**src/rtl/regfile_pkg.sv**
```systemverilog
// regfile_pkg: shared types and default sizes for the regfile_mp register file
package regfile_pkg;

    localparam int REGFILE_N = 8;
    localparam int REGFILE_A = 5;

    typedef enum logic {IDLE, CLEAR} clr_state_t;

endpackage

```
**src/rtl/regfile_mp_if.sv**
```systemverilog
// regfile_mp_if: decode/writeback bus of the register file
//   master drives write port, read addresses and clear request
//   slave returns read data/valid, busy and write-drop status
interface regfile_mp_if
    import regfile_pkg::*;
#(
    parameter int N = REGFILE_N,
    parameter int A = REGFILE_A
);

    logic         we;
    logic [A-1:0] waddr;
    logic [N-1:0] wdata;
    logic [A-1:0] raddr1;
    logic [A-1:0] raddr2;
    logic [N-1:0] rdata1;
    logic [N-1:0] rdata2;
    logic         rvalid1;
    logic         rvalid2;
    logic         clr_req;
    logic         busy;
    logic         wr_drop;

    modport master (
        output we, waddr, wdata, raddr1, raddr2, clr_req,
        input  rdata1, rdata2, rvalid1, rvalid2, busy, wr_drop
    );

    modport slave (
        input  we, waddr, wdata, raddr1, raddr2, clr_req,
        output rdata1, rdata2, rvalid1, rvalid2, busy, wr_drop
    );

endinterface

```
**src/rtl/regfile_mp_clr_fsm.sv**
```systemverilog
// regfile_clr_fsm: bulk-clear sequencer sweeping every entry once per request
//   clk, reset : clock, asynchronous active-high reset
//   clr_req    : start a sweep (ignored while one is running)
//   busy       : registered, high for exactly 2**A cycles per sweep
//   clr_en     : clear the entry at clr_ptr on the next edge
//   clr_ptr    : entry being cleared this cycle
module regfile_clr_fsm
    import regfile_pkg::*;
#(
    parameter int A = REGFILE_A
) (
    input  logic         clk,
    input  logic         reset,
    input  logic         clr_req,
    output logic         busy,
    output logic         clr_en,
    output logic [A-1:0] clr_ptr
);

    clr_state_t state_q;

    assign clr_en = (state_q == CLEAR);

    always_ff @(posedge clk or posedge reset) begin
        if (reset) begin
            state_q <= IDLE;
            clr_ptr <= '0;
            busy    <= 1'b0;
        end else begin
            case (state_q)
                IDLE: begin
                    if (clr_req) begin
                        state_q <= CLEAR;
                        clr_ptr <= '0;
                        busy    <= 1'b1;
                    end
                end
                CLEAR: begin
                    // last entry is cleared on this edge, so leave the sweep together with it
                    if (clr_ptr == '1) begin
                        state_q <= IDLE;
                        clr_ptr <= '0;
                        busy    <= 1'b0;
                    end else begin
                        clr_ptr <= clr_ptr + 1'b1;
                    end
                end
                default: begin
                    state_q <= IDLE;
                    busy    <= 1'b0;
                end
            endcase
        end
    end

endmodule

```
**src/rtl/regfile_mp.sv**
```systemverilog
// regfile_mp: parametrised 2-read/1-write register file with valid bits,
// optional hardwired zero entry, write-to-read bypass and bulk-clear sweep
//   clk, reset : clock, asynchronous active-high reset
//   bus        : regfile_mp_if slave (write port, two read ports, clear handshake)
module regfile_mp
    import regfile_pkg::*;
#(
    parameter int N        = REGFILE_N,
    parameter int A        = REGFILE_A,
    parameter bit ZERO_REG = 1'b1,
    parameter bit BYPASS   = 1'b1
) (
    input  logic       clk,
    input  logic       reset,
    regfile_mp_if.slave bus
);

    localparam int DEPTH = 2 ** A;

    logic [N-1:0]     mem_q [DEPTH];
    logic [DEPTH-1:0] valid_q;
    logic             clr_en;
    logic [A-1:0]     clr_ptr;
    logic             wr_ok;
    logic             hit1;
    logic             hit2;
    logic             zero1;
    logic             zero2;

    regfile_clr_fsm #(.A(A)) u_clr_fsm (
        .clk     (clk),
        .reset   (reset),
        .clr_req (bus.clr_req),
        .busy    (bus.busy),
        .clr_en  (clr_en),
        .clr_ptr (clr_ptr)
    );

    // writes to the hardwired zero entry vanish without raising wr_drop
    assign wr_ok       = bus.we && !bus.busy && !(ZERO_REG && bus.waddr == '0);
    assign bus.wr_drop = bus.we && bus.busy;

    always_ff @(posedge clk or posedge reset) begin
        if (reset) begin
            for (int i = 0; i < DEPTH; i++) mem_q[i] <= '0;
            valid_q <= '0;
        end else if (clr_en) begin
            mem_q[clr_ptr]   <= '0;
            valid_q[clr_ptr] <= 1'b0;
        end else if (wr_ok) begin
            mem_q[bus.waddr]   <= bus.wdata;
            valid_q[bus.waddr] <= 1'b1;
        end
    end

    assign zero1 = ZERO_REG && bus.raddr1 == '0;
    assign zero2 = ZERO_REG && bus.raddr2 == '0;
    assign hit1  = BYPASS && wr_ok && bus.waddr == bus.raddr1;
    assign hit2  = BYPASS && wr_ok && bus.waddr == bus.raddr2;

    assign bus.rdata1  = zero1 ? '0 : hit1 ? bus.wdata : mem_q[bus.raddr1];
    assign bus.rdata2  = zero2 ? '0 : hit2 ? bus.wdata : mem_q[bus.raddr2];
    assign bus.rvalid1 = zero1 || hit1 || valid_q[bus.raddr1];
    assign bus.rvalid2 = zero2 || hit2 || valid_q[bus.raddr2];

endmodule

```
**src/flat_wrapper.sv**
```systemverilog
// flat-port wrapper written by rule: the top's interface ports become plain ports
module regfile_mp_flat import regfile_pkg::*;
#(
    parameter int N        = REGFILE_N,
    parameter int A        = REGFILE_A,
    parameter bit ZERO_REG = 1'b1,
    parameter bit BYPASS   = 1'b1
)
  (clk, reset, bus_we, bus_waddr, bus_wdata, bus_raddr1, bus_raddr2, bus_clr_req, bus_rdata1, bus_rdata2, bus_rvalid1, bus_rvalid2, bus_busy, bus_wr_drop);
  regfile_mp_if #(.N(N), .A(A)) bus_i ();
  input  logic clk;
  input  logic reset;
  input wire logic [$bits(bus_i.we)-1:0] bus_we;
  input wire logic [$bits(bus_i.waddr)-1:0] bus_waddr;
  input wire logic [$bits(bus_i.wdata)-1:0] bus_wdata;
  input wire logic [$bits(bus_i.raddr1)-1:0] bus_raddr1;
  input wire logic [$bits(bus_i.raddr2)-1:0] bus_raddr2;
  input wire logic [$bits(bus_i.clr_req)-1:0] bus_clr_req;
  output wire logic [$bits(bus_i.rdata1)-1:0] bus_rdata1;
  output wire logic [$bits(bus_i.rdata2)-1:0] bus_rdata2;
  output wire logic [$bits(bus_i.rvalid1)-1:0] bus_rvalid1;
  output wire logic [$bits(bus_i.rvalid2)-1:0] bus_rvalid2;
  output wire logic [$bits(bus_i.busy)-1:0] bus_busy;
  output wire logic [$bits(bus_i.wr_drop)-1:0] bus_wr_drop;
  assign bus_i.we = bus_we;
  assign bus_i.waddr = bus_waddr;
  assign bus_i.wdata = bus_wdata;
  assign bus_i.raddr1 = bus_raddr1;
  assign bus_i.raddr2 = bus_raddr2;
  assign bus_i.clr_req = bus_clr_req;
  assign bus_rdata1 = bus_i.rdata1;
  assign bus_rdata2 = bus_i.rdata2;
  assign bus_rvalid1 = bus_i.rvalid1;
  assign bus_rvalid2 = bus_i.rvalid2;
  assign bus_busy = bus_i.busy;
  assign bus_wr_drop = bus_i.wr_drop;
  regfile_mp #(.N(N), .A(A), .ZERO_REG(ZERO_REG), .BYPASS(BYPASS)) u_core (.clk(clk), .reset(reset), .bus(bus_i));
endmodule
```
**config.mk**
```make
export PLATFORM = asap7
export DESIGN_NAME = regfile_mp_flat
export DESIGN_NICKNAME = d
export VERILOG_FILES = /design/src/rtl/regfile_pkg.sv /design/src/rtl/regfile_mp_if.sv /design/src/rtl/regfile_mp_clr_fsm.sv /design/src/rtl/regfile_mp.sv /design/src/flat_wrapper.sv
export SDC_FILE = /design/constraint.sdc
export NUM_CORES = 1
export LEC_CHECK = 0
export BUFFER_PORTS_ARGS = -buffer_cell BUFx4_ASAP7_75t_R
export CAP_MARGIN = 20
export CORE_MARGIN = 1.2
export CORE_UTILIZATION = 50
export CORNER = TC
export DETAILED_ROUTE_END_ITERATION = 12
export HOLD_SLACK_MARGIN = 3.0
export PLACE_DENSITY_LB_ADDON = 0.2
export SYNTH_ARGS = -nofsm -noshare
export SYNTH_HDL_FRONTEND = slang
export SYNTH_HIERARCHICAL = 1
export SYNTH_MINIMUM_KEEP_SIZE = 0
export SYNTH_SLANG_ARGS = --single-unit
```
**constraint.sdc**
```tcl
# times in ps, capacitances in fF
create_clock -name clk -period 2080 [get_ports clk]
set_clock_uncertainty 5 [all_clocks]
set_input_delay 104 -clock clk [delete_from_list [all_inputs] [get_ports clk]]
set_output_delay 104 -clock clk [all_outputs]
set_load 5 [all_outputs]
```
# Yosys cells after proc, flatten, opt, wreduce, memory -nomap -nowiden
# Index checks and enable logic that the tools add are counted.
dict set report word_totals {
  register_bits 295
  in_bits 27
  out_inout_bits 20
}
dict set report op_classes {
  n_addsub 1
  n_lt_le_gt_ge 12
  n_eq_ne 5
  n_mux 36
  bitwise 10
  reduce_logical 20
}
# operator n
set ops {}
lappend ops {{256-bit 2-to-1 mux} 2}
lappend ops {{256-bit bitwise AND} 1}
lappend ops {{256-bit bitwise mux} 1}
lappend ops {{256-bit inverter} 1}
lappend ops {{8-bit binary-select mux with 5-bit select} 2}
lappend ops {{8-bit demux with 5-bit select} 2}
lappend ops {{8-bit 2-to-1 mux} 10}
lappend ops {{32-bit 2-to-1 mux} 2}
lappend ops {{32-bit bitwise AND} 1}
lappend ops {{32-bit inverter} 1}
lappend ops {{32-bit OR} 1}
lappend ops {{6-bit greater-or-equal comparator, second input constant} 4}
lappend ops {{5-bit by 6-bit less-than comparator with 1-bit output, second input constant} 4}
lappend ops {{5-bit inverter with 6-bit output} 4}
lappend ops {{5-bit zero test} 3}
lappend ops {{6-bit by 1-bit less-than comparator with 1-bit output, second input constant} 2}
lappend ops {{1-bit binary-select mux with 5-bit select} 2}
lappend ops {{1-bit demux with 5-bit select} 2}
lappend ops {{5-bit == test} 2}
lappend ops {{5-bit by 1-bit greater-or-equal comparator with 1-bit output, second input constant} 2}
lappend ops {{5-bit 2-to-1 mux} 2}
lappend ops {{5-bit case mux with 2 select lines} 1}
lappend ops {{1-bit logical AND} 9}
lappend ops {{1-bit 2-to-1 mux} 8}
lappend ops {{other kinds (10)} 15}

# Logic depth before layout (Yosys ltp)
# Gate-level depths: netlist of run 1.
dict set report depth {
  ltp_word 8
  mapped_depth 10
  depth_no_buf 7
}

# Hierarchy
# Netlist of run 1, hierarchy kept.
# module n_inst cells_each area_per_inst_um2
set modules_own_cells {}
lappend modules_own_cells {regfile_mp 1 2129 290.681}
lappend modules_own_cells {regfile_clr_fsm 1 38 5.205}

# Least setup slack after synthesis of run 1
# No wires, ideal clock.
dict set report synth_timing {
  path_type {input to output}
  start {in bus_raddr1[0]}
  end {out bus_rdata1[6]}
  t_arrival_ps 325.2
  setup_slack_ps 1645.8
  cell_stages 8
  path_buffers 3
  cell_sequence {BUFx6f > BUFx12f > BUFx4f > NAND2x1 > OA211x2 > OR5x1 > AO21x1 > OA211x2}
}
dict set report synth_via {
  elab_chain_len 6
  elab_cells_between_ends 9
  classes_between {eq/ne: 1; mux: 5; bitwise: 1; reduce/logical: 2}
}
# element line
set synth_rtl {}
lappend synth_rtl {{start: declaration} flat_wrapper.sv:16} ;# input wire logic [$bits(bus_i.raddr1)-1:0] bus_raddr1;
lappend synth_rtl {{5-bit inverter with 6-bit output (not written as such)} regfile_mp.sv:61} ;# assign bus.rdata1 = zero1 ? '0 : hit1 ? bus.wdata : mem_q[bus.raddr1];
lappend synth_rtl {{8-bit binary-select mux with 5-bit select} regfile_mp.sv:61}
lappend synth_rtl {{8-bit 2-to-1 mux (not written as such) (2 in a row)} regfile_mp.sv:61}
lappend synth_rtl {{8-bit 2-to-1 mux} regfile_mp.sv:61}
lappend synth_rtl {{8-bit 2-to-1 mux *} regfile_mp.sv:61}
lappend synth_rtl {{end: declaration} flat_wrapper.sv:19} ;# output wire logic [$bits(bus_i.rdata1)-1:0] bus_rdata1;
# Mark *: on every way between the ends. The rest lies on a longest branch, timed or not. The select of a mux whose other input is x is not followed.

# Final worst setup path of run 1
dict set report layout_timing {
  start {in bus_raddr2[0]}
  end {out bus_rdata2[7]}
}
dict set report layout_via {
  elab_chain_len 6
  elab_cells_between_ends 9
  classes_between {eq/ne: 1; mux: 5; bitwise: 1; reduce/logical: 2}
}
# element line
set layout_rtl {}
lappend layout_rtl {{start: declaration} flat_wrapper.sv:17} ;# input wire logic [$bits(bus_i.raddr2)-1:0] bus_raddr2;
lappend layout_rtl {{5-bit inverter with 6-bit output (not written as such)} regfile_mp.sv:62} ;# assign bus.rdata2 = zero2 ? '0 : hit2 ? bus.wdata : mem_q[bus.raddr2];
lappend layout_rtl {{8-bit binary-select mux with 5-bit select} regfile_mp.sv:62}
lappend layout_rtl {{8-bit 2-to-1 mux (not written as such) (2 in a row)} regfile_mp.sv:62}
lappend layout_rtl {{8-bit 2-to-1 mux} regfile_mp.sv:62}
lappend layout_rtl {{8-bit 2-to-1 mux *} regfile_mp.sv:62}
lappend layout_rtl {{end: declaration} flat_wrapper.sv:20} ;# output wire logic [$bits(bus_i.rdata2)-1:0] bus_rdata2;
# Marks and branches as above.

==> metrics.md, run 1 <==
| Metric | Value |
|---|---|
| CTS Hold Buffers Added | `0` |
| Worst path slowest cell | `OA211x2_ASAP7_75t_R` |
| Setup repair after global routing missed its margin | `false` |
| CTS tree | `done` |
| Area post-placement | `about 300 um2` |
| Height of the chip | `~27 um` |
| Setup CP Type | `input pin to output pin` |
| Status | `complete, but fails checks` |
| Peak supply drop | `about 0.8 mV` |
| Least-Margin Pin Slew | `between 300 and 400 ps` |
| CTS H-tree lvls | `1` |
| Mapped Avg Cell Area | `around 0.14 um2` |
| Relative slew margins | `-0.224` |
| Grt total ovfl | `0` |
| Kind of path behind the tightest hold check | `input pin to asynchronous set/reset pin` |
| Failing checks | `slew limit` |
| Estimated wirelength of the detail-placed design | `between 5 and 6 mm` |
| P_leak | `~220 nW` |
| Horiz. Die Dim | `26.7 um` |
| Capturing element type of the critical path | `output pin` |
| Post-Layout Inst Area | `roughly 300 um2` |
| Root cell of the clock tree | `BUFx8_ASAP7_75t_R` |
| Synthesized instance count | `~2200` |
| Count of TritonRoute iterations in the first routing pass | `4` |
| Post-synthesis register bit count | `~300` |
| Dominant cell by count in the synthesized netlist | `OA21x2_ASAP7_75t_R` |
| CP required | `1971 ps` |
| Pin count of the biggest net entering global routing | `about 140` |
| Number of global-route vias before repair | `~19000` |
| Wirelength, routed | `about 8.5 mm` |
| Power, Total | `about 0.80 mW` |
| Final routed DRC violation total | `0` |
| Starting density of the core | `0.508` |
| Inserted Clock Buffers | `19` |
| Clock transition at the registers of the reported paths | `roughly 20 ps` |
| Number of ports placed on the die boundary | `47` |
| Final number of setup-violating endpoints | `0` |
| Global-route wire length before repair | `12.1 mm` |
| Proportion of synthesized chip area in sequential cells | `0.378` |
| Netlist cell types | `36` |
| Largest family of logic cells by synthesized area | `compound AO/OA/AOI/OAI gates` |
| DIE AREA | `between 700 and 800 um2` |
| Largest area contributor in the synthesized netlist | `DFFASRHQNx1_ASAP7_75t_R` |
| Cell Pwr Density | `approximately 2600 mW/mm2` |
| Maximum capacitance violations | `0` |
| Number of setup buffers added after CTS | `0` |
| Site row count | `slightly below 90` |
| Critical path, cell by cell | `BUFx8, BUFx10, OA211x2, OA21x2, OR4x1, AND3x1, OA21x2, BUFx4` |
| Share of the synthesized area in compound gates (AO/OA/AOI/OAI) | `0.357` |
| Fraction of layout instances using a drive strength above 1 | `0.335` |
| Via count | `between 20000 and 25000` |
| Fmax | `between 1 and 1.5 GHz` |
| Crit path time final | `roughly 700 ps` |
| Final-report max-slew violation count | `72` |
| Dominant cells by area after synthesis | `DFFASRHQNx1_ASAP7_75t_R, OA21x2_ASAP7_75t_R, OAI21x1_ASAP7_75t_R` |
| Area of the mapped netlist | `between 200 and 300 um2` |
| Count of instances resized after the clock tree is built | `0` |
| Largest buffer count on any clock path | `3` |
| Yosys warning total | `34` |
| Vias per std cell | `9.18` |
| Nets | `2367` |
| Area of the core | `583 um2` |
| Layout-stage area growth over the synthesis result | `3.90%` |
| Detail-routed net length per standard cell | `3.34 um` |
| Simple-gate share of the synthesized area | `0.164` |
| Final hold violation count | `0` |
| Xor and xnor fraction of the mapped netlist area | `0.00655` |
| Arithmetic-cell share of the synthesized area counting full adders, half adders and majority gates | `0` |
| Port buffer count | `46` |
| Clock latency reported for the late side of the worst-skew pair | `~93 ps` |
| Number of sinks driven by the clock tree | `a little under 300` |
| Gp weighted congestion | `around 0.6` |
| Synth cell count leaders | `OA21x2_ASAP7_75t_R, DFFASRHQNx1_ASAP7_75t_R, NAND2x1_ASAP7_75t_R` |
| Number of antenna cells inserted | `0` |
| Proportion of register bits with asynchronous set or reset after synthesis | `1.00` |
| Most instantiated flip-flop cell in the synthesis netlist | `DFFASRHQNx1_ASAP7_75t_R` |
| Drt initial violations | `between 600 and 700` |
| Reg2reg setup slack | `1664 ps` |
| Library cell appearing most often on the critical path | `OA21x2_ASAP7_75t_R` |
| Critical path startpoint category | `input pin` |
| Antenna-violating nets left | `0` |
| Final worst path period share | `0.338` |
| Final setup TNS | `0 ps` |
| Data arrival time of the critical path | `~600 ps` |
| Share of the synthesized area in the top cell type | `0.378` |
| Global-route usage over all layers | `0.138` |
| Critical path peak fanout | `roughly 140` |
| Largest stage delay on the critical path | `around 96 ps` |
-- where the power goes --
part | internal, mW | switching, mW | total, mW
logic | 0.180 | 0.146 | 0.326
clock network | 0.0687 | 0.0625 | 0.131
registers | 0.256 | 0.0844 | 0.340
total | 0.504 | 0.293 | 0.797
-- worst paths after layout --
check,startpoint,endpoint,cells past startpoint
worst max-delay path,bus_raddr2[0],bus_rdata2[7],8
worst min register to register,u_core/valid_q[18]$_DFFE_PP0P_,u_core/valid_q[18]$_DFFE_PP0P_,1
worst max register to register,u_core/u_clr_fsm/clr_en$_DFF_PP0_,u_core/mem_q[71]$_DFFE_PP0P_,5
max in group asynchronous,reset,u_core/mem_q[213]$_DFFE_PP0P_,5
min in group clk,bus_clr_req,u_core/u_clr_fsm/clr_en$_DFF_PP0_,2
worst min-delay path,reset,u_core/u_clr_fsm/clr_ptr[4]$_DFFE_PP0P_,2
-- critical path: cells and delay by family --
family          cells  cell delay, ps
compound gates      3             152
buf+inv             3             135
simple gates        2              56
-- state kept, by name (all words and copies together) (netlist names) --
name	cells
u_core/u_clr_fsm/clr_ptr	5
u_core/u_clr_fsm/busy	1
u_core/mem_q	256
u_core/u_clr_fsm/clr_en	1
u_core/valid_q	32
-- metrics by stage --
| stage | worst slack (ps) | hold WS [ps] | util | std cells |
|---|---|---|---|---|
| floorplan | 1174 | 49.7 | - | 2460 |
| global placement | 1453 | 51.7 | 0.514 | 2495 |
| detailed placement | 1454 | 52.0 | 0.514 | 2495 |
| CTS | 1452 | 26.5 | 0.526 | 2528 |
| global route | 1411 | 24.5 | 0.528 | 2530 |
| finish | 1378 | 25.8 | 0.528 | 2530 |
-- cells by family after synthesis --
family,Yosys count
compound gates,955
simple gates,541
buf+inv,362
flops,295
xor+xnor,12
other cells,2
-- final cells by class --
cell class | count | area, um2
clock inverters | 5 | 0.437
repair buffers | 58 | 6.82
tie cells | 295 | 12.9
fillers | 3039 | 275
flip-flops and latches | 295 | 112
inverters | 163 | 7.22
multi-input cells | 1508 | 156
clock buffers | 28 | 6.81
well taps | 178 | 5.19
-- routing by layer --
metal	vias up	track usage	routed length (um)
M3	2095	0.285	4160
M6	0	0	0
M1	7665	-	-
M4	197	0.0377	1160
M2	13300	0.329	2900
M5	2	0.0215	230
M7	-	0	0
-- cell usage in the layout (no fill, tap or decap), types with 57 or more instances in the layout --
master,instances
NAND2x1_ASAP7_75t_R,251
DFFASRHQNx1_ASAP7_75t_R,295
AND3x1_ASAP7_75t_R,59
OAI21x1_ASAP7_75t_R,248
OR3x1_ASAP7_75t_R,57
OA211x2_ASAP7_75t_R,234
AO21x1_ASAP7_75t_R,104
OA21x2_ASAP7_75t_R,313
TIEHIx1_ASAP7_75t_R,295
INVx1_ASAP7_75t_R,159
AND2x2_ASAP7_75t_R,65
No activity file was read; power rests on OpenSTA's default activity.
==> run 2: changes to the inputs <==
- clock period: 2080 -> 580 ps (I/O delays scaled with it)
==> metrics.md, run 2 (synthesized netlist as in run 1, its figures left out) <==
| Metric | Value |
|---|---|
| Routed length on M2 | `2.96 mm` |
| Beginning of the worst hold path | `bus_clr_req` |
| Final core utilization | `0.531` |
| Wirelength, routed | `between 8 and 9 mm` |
| Fraction of layout instances using a drive strength above 1 | `0.341` |
| CTS tree | `done` |
| Worst setup slack after placement | `129 ps` |
| Status | `complete, but fails checks` |
| Top library cells by usage in the layout, fill and taps aside | `OA21x2_ASAP7_75t_R, DFFASRHQNx1_ASAP7_75t_R, TIEHIx1_ASAP7_75t_R` |
| Via count | `between 20000 and 25000` |
| Antenna-violating nets left | `0` |
| Maximum capacitance violations | `0` |
| Number of sinks driven by the clock tree | `just under 300` |
| Least-Margin Pin Slew | `around 360 ps` |
| Final worst slack | `about 67 ps` |
| Relative slew margins | `-0.129` |
| Clock latency reported for the late side of the worst-skew pair | `between 90 and 100 ps` |
| Final Non-Filler Cells | `roughly 2600` |
| Area of the core | `slightly below 600 um2` |
| Setup repair after global routing missed its margin | `false` |
| Pin count of the biggest net entering global routing | `about 110` |
| Final hold slack | `~7.2 ps` |
| Final routed DRC violation total | `0` |
| Peak supply drop | `2.79 mV` |
| Capture instance of the worst register-to-register path | `u_core/mem_q[121]$_DFFE_PP0P_` |
| Area post-placement | `300 um2` |
| Power, Total | `~2.9 mW` |
| Capturing element type of the critical path | `output pin` |
| Site row count | `a little under 90` |
| CTS H-tree lvls | `1` |
| Largest registers in the final layout | `u_core/mem_q (256), u_core/valid_q (32), u_core/u_clr_fsm/clr_ptr (5)` |
| Detail-routed net length per standard cell | `about 3.4 um` |
| Inserted Clock Buffers | `18` |
| Estimated wirelength of the detail-placed design | `slightly below 6 mm` |
| P_leak | `between 200 and 250 nW` |
| Final setup TNS | `0 ps` |
| Wire length on M3 | `roughly 4.3 mm` |
| Setup CP Type | `input pin to output pin` |
| Port buffer count | `46` |
| Clock transition at the registers of the reported paths | `between 15 and 20 ps` |
| Final worst path period share | `0.885` |
| Starting density of the core | `0.508` |
| Storage element area | `approximately 110 um2` |
| Area occupied by multi-input gates | `around 160 um2` |
| Count of cells along the worst register-to-register path | `6` |
| Worst Hold Depth | `5` |
| Global-route usage over all layers | `0.142` |
| Global-route wire length before repair | `approximately 12 mm` |
| Final hold violation count | `0` |
| Root cell of the clock tree | `BUFx8_ASAP7_75t_R` |
| DIE AREA | `just over 700 um2` |
| Count of instances resized after the clock tree is built | `0` |
| Gp weighted congestion | `around 0.65` |
| FILL cells | `3100` |
| Critical path peak fanout | `between 90 and 100` |
| Endpoint with the worst hold slack | `u_core/u_clr_fsm/clr_ptr[3]$_DFFE_PP0P_` |
| Number of antenna cells inserted | `0` |
| Kind of path behind the tightest hold check | `input pin to flop` |
| Length of routed M4 wiring | `between 1 and 1.5 mm` |
| Final number of setup-violating endpoints | `0` |
| Number of setup buffers added after CTS | `0` |
| Commonest non-fill, non-tap cell in the layout | `OA21x2_ASAP7_75t_R` |
| Vias per std cell | `9.21` |
| Fmax | `between 1.5 and 2 GHz` |
| Data arrival time of the critical path | `about 480 ps` |
| Crit path time final | `roughly 500 ps` |
| Post-Layout Inst Area | `slightly above 300 um2` |
| Placed Instances | `2503` |
| Critical path startpoint category | `input pin` |
| Number of flip-flops in the largest register | `~260` |
| Count of TritonRoute iterations in the first routing pass | `5` |
| Layout-stage area growth over the synthesis result | `4.58%` |
| Largest buffer count on any clock path | `3` |
| Worst flop-to-flop path startpoint | `u_core/u_clr_fsm/clr_en$_DFF_PP0_` |
| Number of global-route vias before repair | `19200` |
| Reg2reg setup slack | `138 ps` |
| Nets | `roughly 2400` |
| CP required | `between 500 and 600 ps` |
| Height of the chip | `26.7 um` |
| Grt total ovfl | `0` |
| Drt initial violations | `roughly 830` |
| Cell Pwr Density | `between 9000 and 10000 mW/mm2` |
| Horiz. Die Dim | `around 27 um` |
| Top reg by flops | `u_core/mem_q` |
| Final-report max-slew violation count | `45` |
| Topmost layer with routed signal wires | `M7` |
| Number of ports placed on the die boundary | `47` |
| Failing checks | `slew limit` |
run 2: power breakdown:
part / internal (mW) / switching [mW]
Clock: 0.246 / 0.228
Sequential: 0.916 / 0.319
Combinational: 0.645 / 0.530
Total: 1.81 / 1.08
run 2: timing repair:
item | 4_1_cts | 5_1_grt
setup endpoints to repair | 0 | 0
endpoints found under the hold margin | 178 | 0
hold buffers | 15 | 0
run 2: per-layer routing:
metal | track usage | vias to the layer above
M5 | 0.0222 | 8
M3 | 0.293 | 2187
M4 | 0.0394 | 186
M2 | 0.338 | 13400
M7 | 0.00252 | -
M1 | - | 7705
M6 | 0.000349 | 4
run 2: cell type report:
type | count | share of cell area
Inverter | 163 | 0.0235
Tie cell | 295 | 0.0417
Clock buffer | 25 | 0.0215
Sequential cell | 295 | 0.361
Multi-Input combinational cell | 1508 | 0.505
Tap cell | 178 | 0.0168
Timing Repair Buffer | 80 | 0.0278
Clock inverter | 6 | 0.00254
run 2: worst max path at each step:
stage,startpoint,end,slack [ps],cells after the start
after global placement,bus_raddr2[0],bus_rdata2[0],134,9
after global routing,bus_raddr2[0],bus_rdata2[0],85,9
after floorplan,reset,u_core/mem_q[0]$_DFFE_PP0P_,156,1
after CTS,bus_raddr2[0],bus_rdata2[2],130,9
final,bus_raddr2[0],bus_rdata2[0],67,9
after detailed placement,bus_raddr2[0],bus_rdata2[2],129,9
run 2: critical path, cell delays in order:
cell	delay, ps
BUFx8_ASAP7_75t_R	38
INVx1_ASAP7_75t_R	102
BUFx3_ASAP7_75t_R	59
OA211x2_ASAP7_75t_R	41
AOI211x1_ASAP7_75t_R	12
OA33x2_ASAP7_75t_R	47
AO21x1_ASAP7_75t_R	24
OA21x2_ASAP7_75t_R	28
BUFx4_ASAP7_75t_R	32
==> run 3: changes to the inputs <==
--- a/config.mk
+++ b/config.mk
@@ -12,2 +12,3 @@
 export CORNER = TC
+export CTS_BUF_LIST = BUFx2_ASAP7_75t_R BUFx4_ASAP7_75t_R BUFx8_ASAP7_75t_R
 export DETAILED_ROUTE_END_ITERATION = 12
--- a/constraint.sdc
+++ b/constraint.sdc
@@ -5,2 +5,2 @@
 set_output_delay 29 -clock clk [all_outputs]
-set_load 5 [all_outputs]
+set_load 2 [all_outputs]
==> metrics.md, run 3 (synthesized netlist as in run 1, its figures left out) <==
| Metric | Value |
|---|---|
| Wire length on M3 | `4.29 mm` |
| Number of flip-flops in the largest register | `256` |
| Vias per std cell | `9.14` |
| Layout-stage area growth over the synthesis result | `5.32%` |
| Number of global-route vias before repair | `between 15000 and 20000` |
| Number of ports placed on the die boundary | `47` |
| Power, Total | `just under 3 mW` |
| Number of antenna cells inserted | `0` |
| Top library cells by usage in the layout, fill and taps aside | `OA21x2_ASAP7_75t_R, DFFASRHQNx1_ASAP7_75t_R, TIEHIx1_ASAP7_75t_R` |
| Final worst path period share | `0.874` |
| Port buffer count | `between 40 and 50` |
| Final setup TNS | `0 ps` |
| Nets | `2404` |
| Setup CP Type | `input pin to output pin` |
| Routed length on M2 | `between 2 and 3 mm` |
| Site row count | `between 80 and 90` |
| Length of routed M4 wiring | `~1.3 mm` |
| Largest buffer count on any clock path | `3` |
| Estimated wirelength of the detail-placed design | `between 5 and 6 mm` |
| Drt initial violations | `between 600 and 700` |
| CTS tree | `done` |
| Final routed DRC violation total | `0` |
| Fmax | `1.97 GHz` |
| Number of setup buffers added after CTS | `0` |
| Pin count of the biggest net entering global routing | `between 100 and 150` |
| Via count | `between 20000 and 25000` |
| Clock transition at the registers of the reported paths | `approximately 18 ps` |
| Kind of path behind the tightest hold check | `input pin to flop` |
| Gp weighted congestion | `approximately 0.64` |
| Wirelength, routed | `around 8.8 mm` |
| Fraction of layout instances using a drive strength above 1 | `0.349` |
| Critical path startpoint category | `input pin` |
| Root cell of the clock tree | `BUFx8_ASAP7_75t_R` |
| Relative slew margins | `0.303` |
| Final-report max-slew violation count | `0` |
| Horiz. Die Dim | `between 20 and 30 um` |
| Top reg by flops | `u_core/mem_q` |
| Status | `finished clean` |
| Clk pwr share | `0.186` |
| Detail-routed net length per standard cell | `approximately 3.4 um` |
| Clock latency reported for the late side of the worst-skew pair | `85 ps` |
| Maximum capacitance violations | `0` |
| Least-Margin Pin Slew | `approximately 220 ps` |
| P_leak | `around 230 nW` |
| Starting density of the core | `0.508` |
| Capturing element type of the critical path | `output pin` |
| Number of sinks driven by the clock tree | `295` |
| Critical path peak fanout | `70` |
| Inserted Clock Buffers | `39` |
| Global-route wire length before repair | `roughly 13 mm` |
| Area of the core | `583 um2` |
| Sequential cell fraction of total power | `0.419` |
| Final hold violation count | `0` |
| Crit path time final | `507 ps` |
| Height of the chip | `roughly 27 um` |
| Setup repair after global routing missed its margin | `false` |
| DIE AREA | `just over 700 um2` |
| Largest registers in the final layout | `u_core/mem_q (256), u_core/valid_q (32), u_core/u_clr_fsm/clr_ptr (5)` |
| Grt total ovfl | `0` |
| Antenna-violating nets left | `0` |
| Cell Pwr Density | `about 9400 mW/mm2` |
| Global-route usage over all layers | `0.145` |
| NetSw | `between 1 and 1.5 mW` |
| CP required | `roughly 550 ps` |
| Switching power as a share of total power | `0.362` |
| Commonest non-fill, non-tap cell in the layout | `OA21x2_ASAP7_75t_R` |
| Data arrival time of the critical path | `around 470 ps` |
| Peak supply drop | `between 2 and 2.5 mV` |
| CTS H-tree lvls | `2` |
| Count of TritonRoute iterations in the first routing pass | `4` |
| Combinational group share of total power | `0.395` |
| Internal Dissipation | `roughly 1.9 mW` |
| Final number of setup-violating endpoints | `0` |
==> run 3: changes by cell type in the layout (fill, tap and decap cells not counted), sizes merged <==
| cell | before | now |
|---|---|---|
| INV | 168 | 172 |
| CKINVDC | 1 | 0 |
| BUF | 105 | 132 |
==> run 3: worst paths after layout <==
check	startpoint	endpoint	slack, ps	cells past startpoint
max in group asynchronous	reset	u_core/mem_q[11]$_DFFE_PP0P_	344	7
min reg2reg	u_core/valid_q[6]$_DFFE_PP0P_	u_core/valid_q[6]$_DFFE_PP0P_	52	1
max	bus_raddr2[0]	bus_rdata2[2]	73	9
min in group asynchronous	reset	u_core/mem_q[56]$_DFFE_PP0P_	16	5
max reg2reg	u_core/u_clr_fsm/clr_en$_DFF_PP0_	u_core/mem_q[69]$_DFFE_PP0P_	156	5
min	bus_wdata[5]	u_core/mem_q[37]$_DFFE_PP0P_	7	2
==> run 3: power by group through the flow <==
stage / combinational (mW) / clock (mW) / sequential (mW)
final: 1.16 / 0.548 / 1.23
after global routing: 1.20 / 0.569 / 1.24
after CTS: 1.14 / 0.548 / 1.22
after detailed placement: 1.14 / 0 / 1.23
after global placement: 1.13 / 0 / 1.23
after floorplan: 1.01 / 0 / 1.18
==> run 3: final cells by class <==
class / instances / area (um2)
multi-input cells: 1508 / 156
clock inverters: 9 / 0.642
clock buffers: 57 / 9.46
flip-flops and latches: 295 / 112
repair buffers: 75 / 8.12
inverters: 163 / 7.28
well taps: 178 / 5.19
tie cells: 295 / 12.9
fillers: 3083 / 271
==> run 3: worst max-delay path, stage by stage <==
cell                  delay, ps
BUFx8_ASAP7_75t_R            29
INVx1_ASAP7_75t_R           124
BUFx3_ASAP7_75t_R            57
OA211x2_ASAP7_75t_R          36
AOI211x1_ASAP7_75t_R         13
OA33x2_ASAP7_75t_R           48
AO21x1_ASAP7_75t_R           24
OA21x2_ASAP7_75t_R           29
BUFx4_ASAP7_75t_R            29
==> run 3: through the flow <==
step	area, um2	utilization	hold slack [ps]	std cells	worst slack (ps)
3_3_place_gp	300	0.516	51.9	2504	113
2_1_floorplan	309	-	17.6	2460	156
6_report	312	0.535	6.56	2580	72.8
3_5_place_dp	300	0.516	52.4	2504	108
4_1_cts	311	0.534	3.07	2577	109
5_1_grt	312	0.535	4.25	2580	88.5
==> run 3: metal layers <==
layer | vias to the layer above | GRT usage | part of all wire
M1 | 7752 | - | -
M2 | 13300 | 0.336 | 0.34
M3 | 2265 | 0.293 | 0.49
M4 | 221 | 0.0513 | 0.15
M5 | 10 | 0.0259 | 0.026
M6 | 0 | 0 | 0.0017
M7 | - | 0 | 0
==> run 3: what timing repair did <==
item                                   in CTS  in global routing
hold buffers                                7                  2
endpoints found under the hold margin     129                 21
gates resized for setup                     0                  0
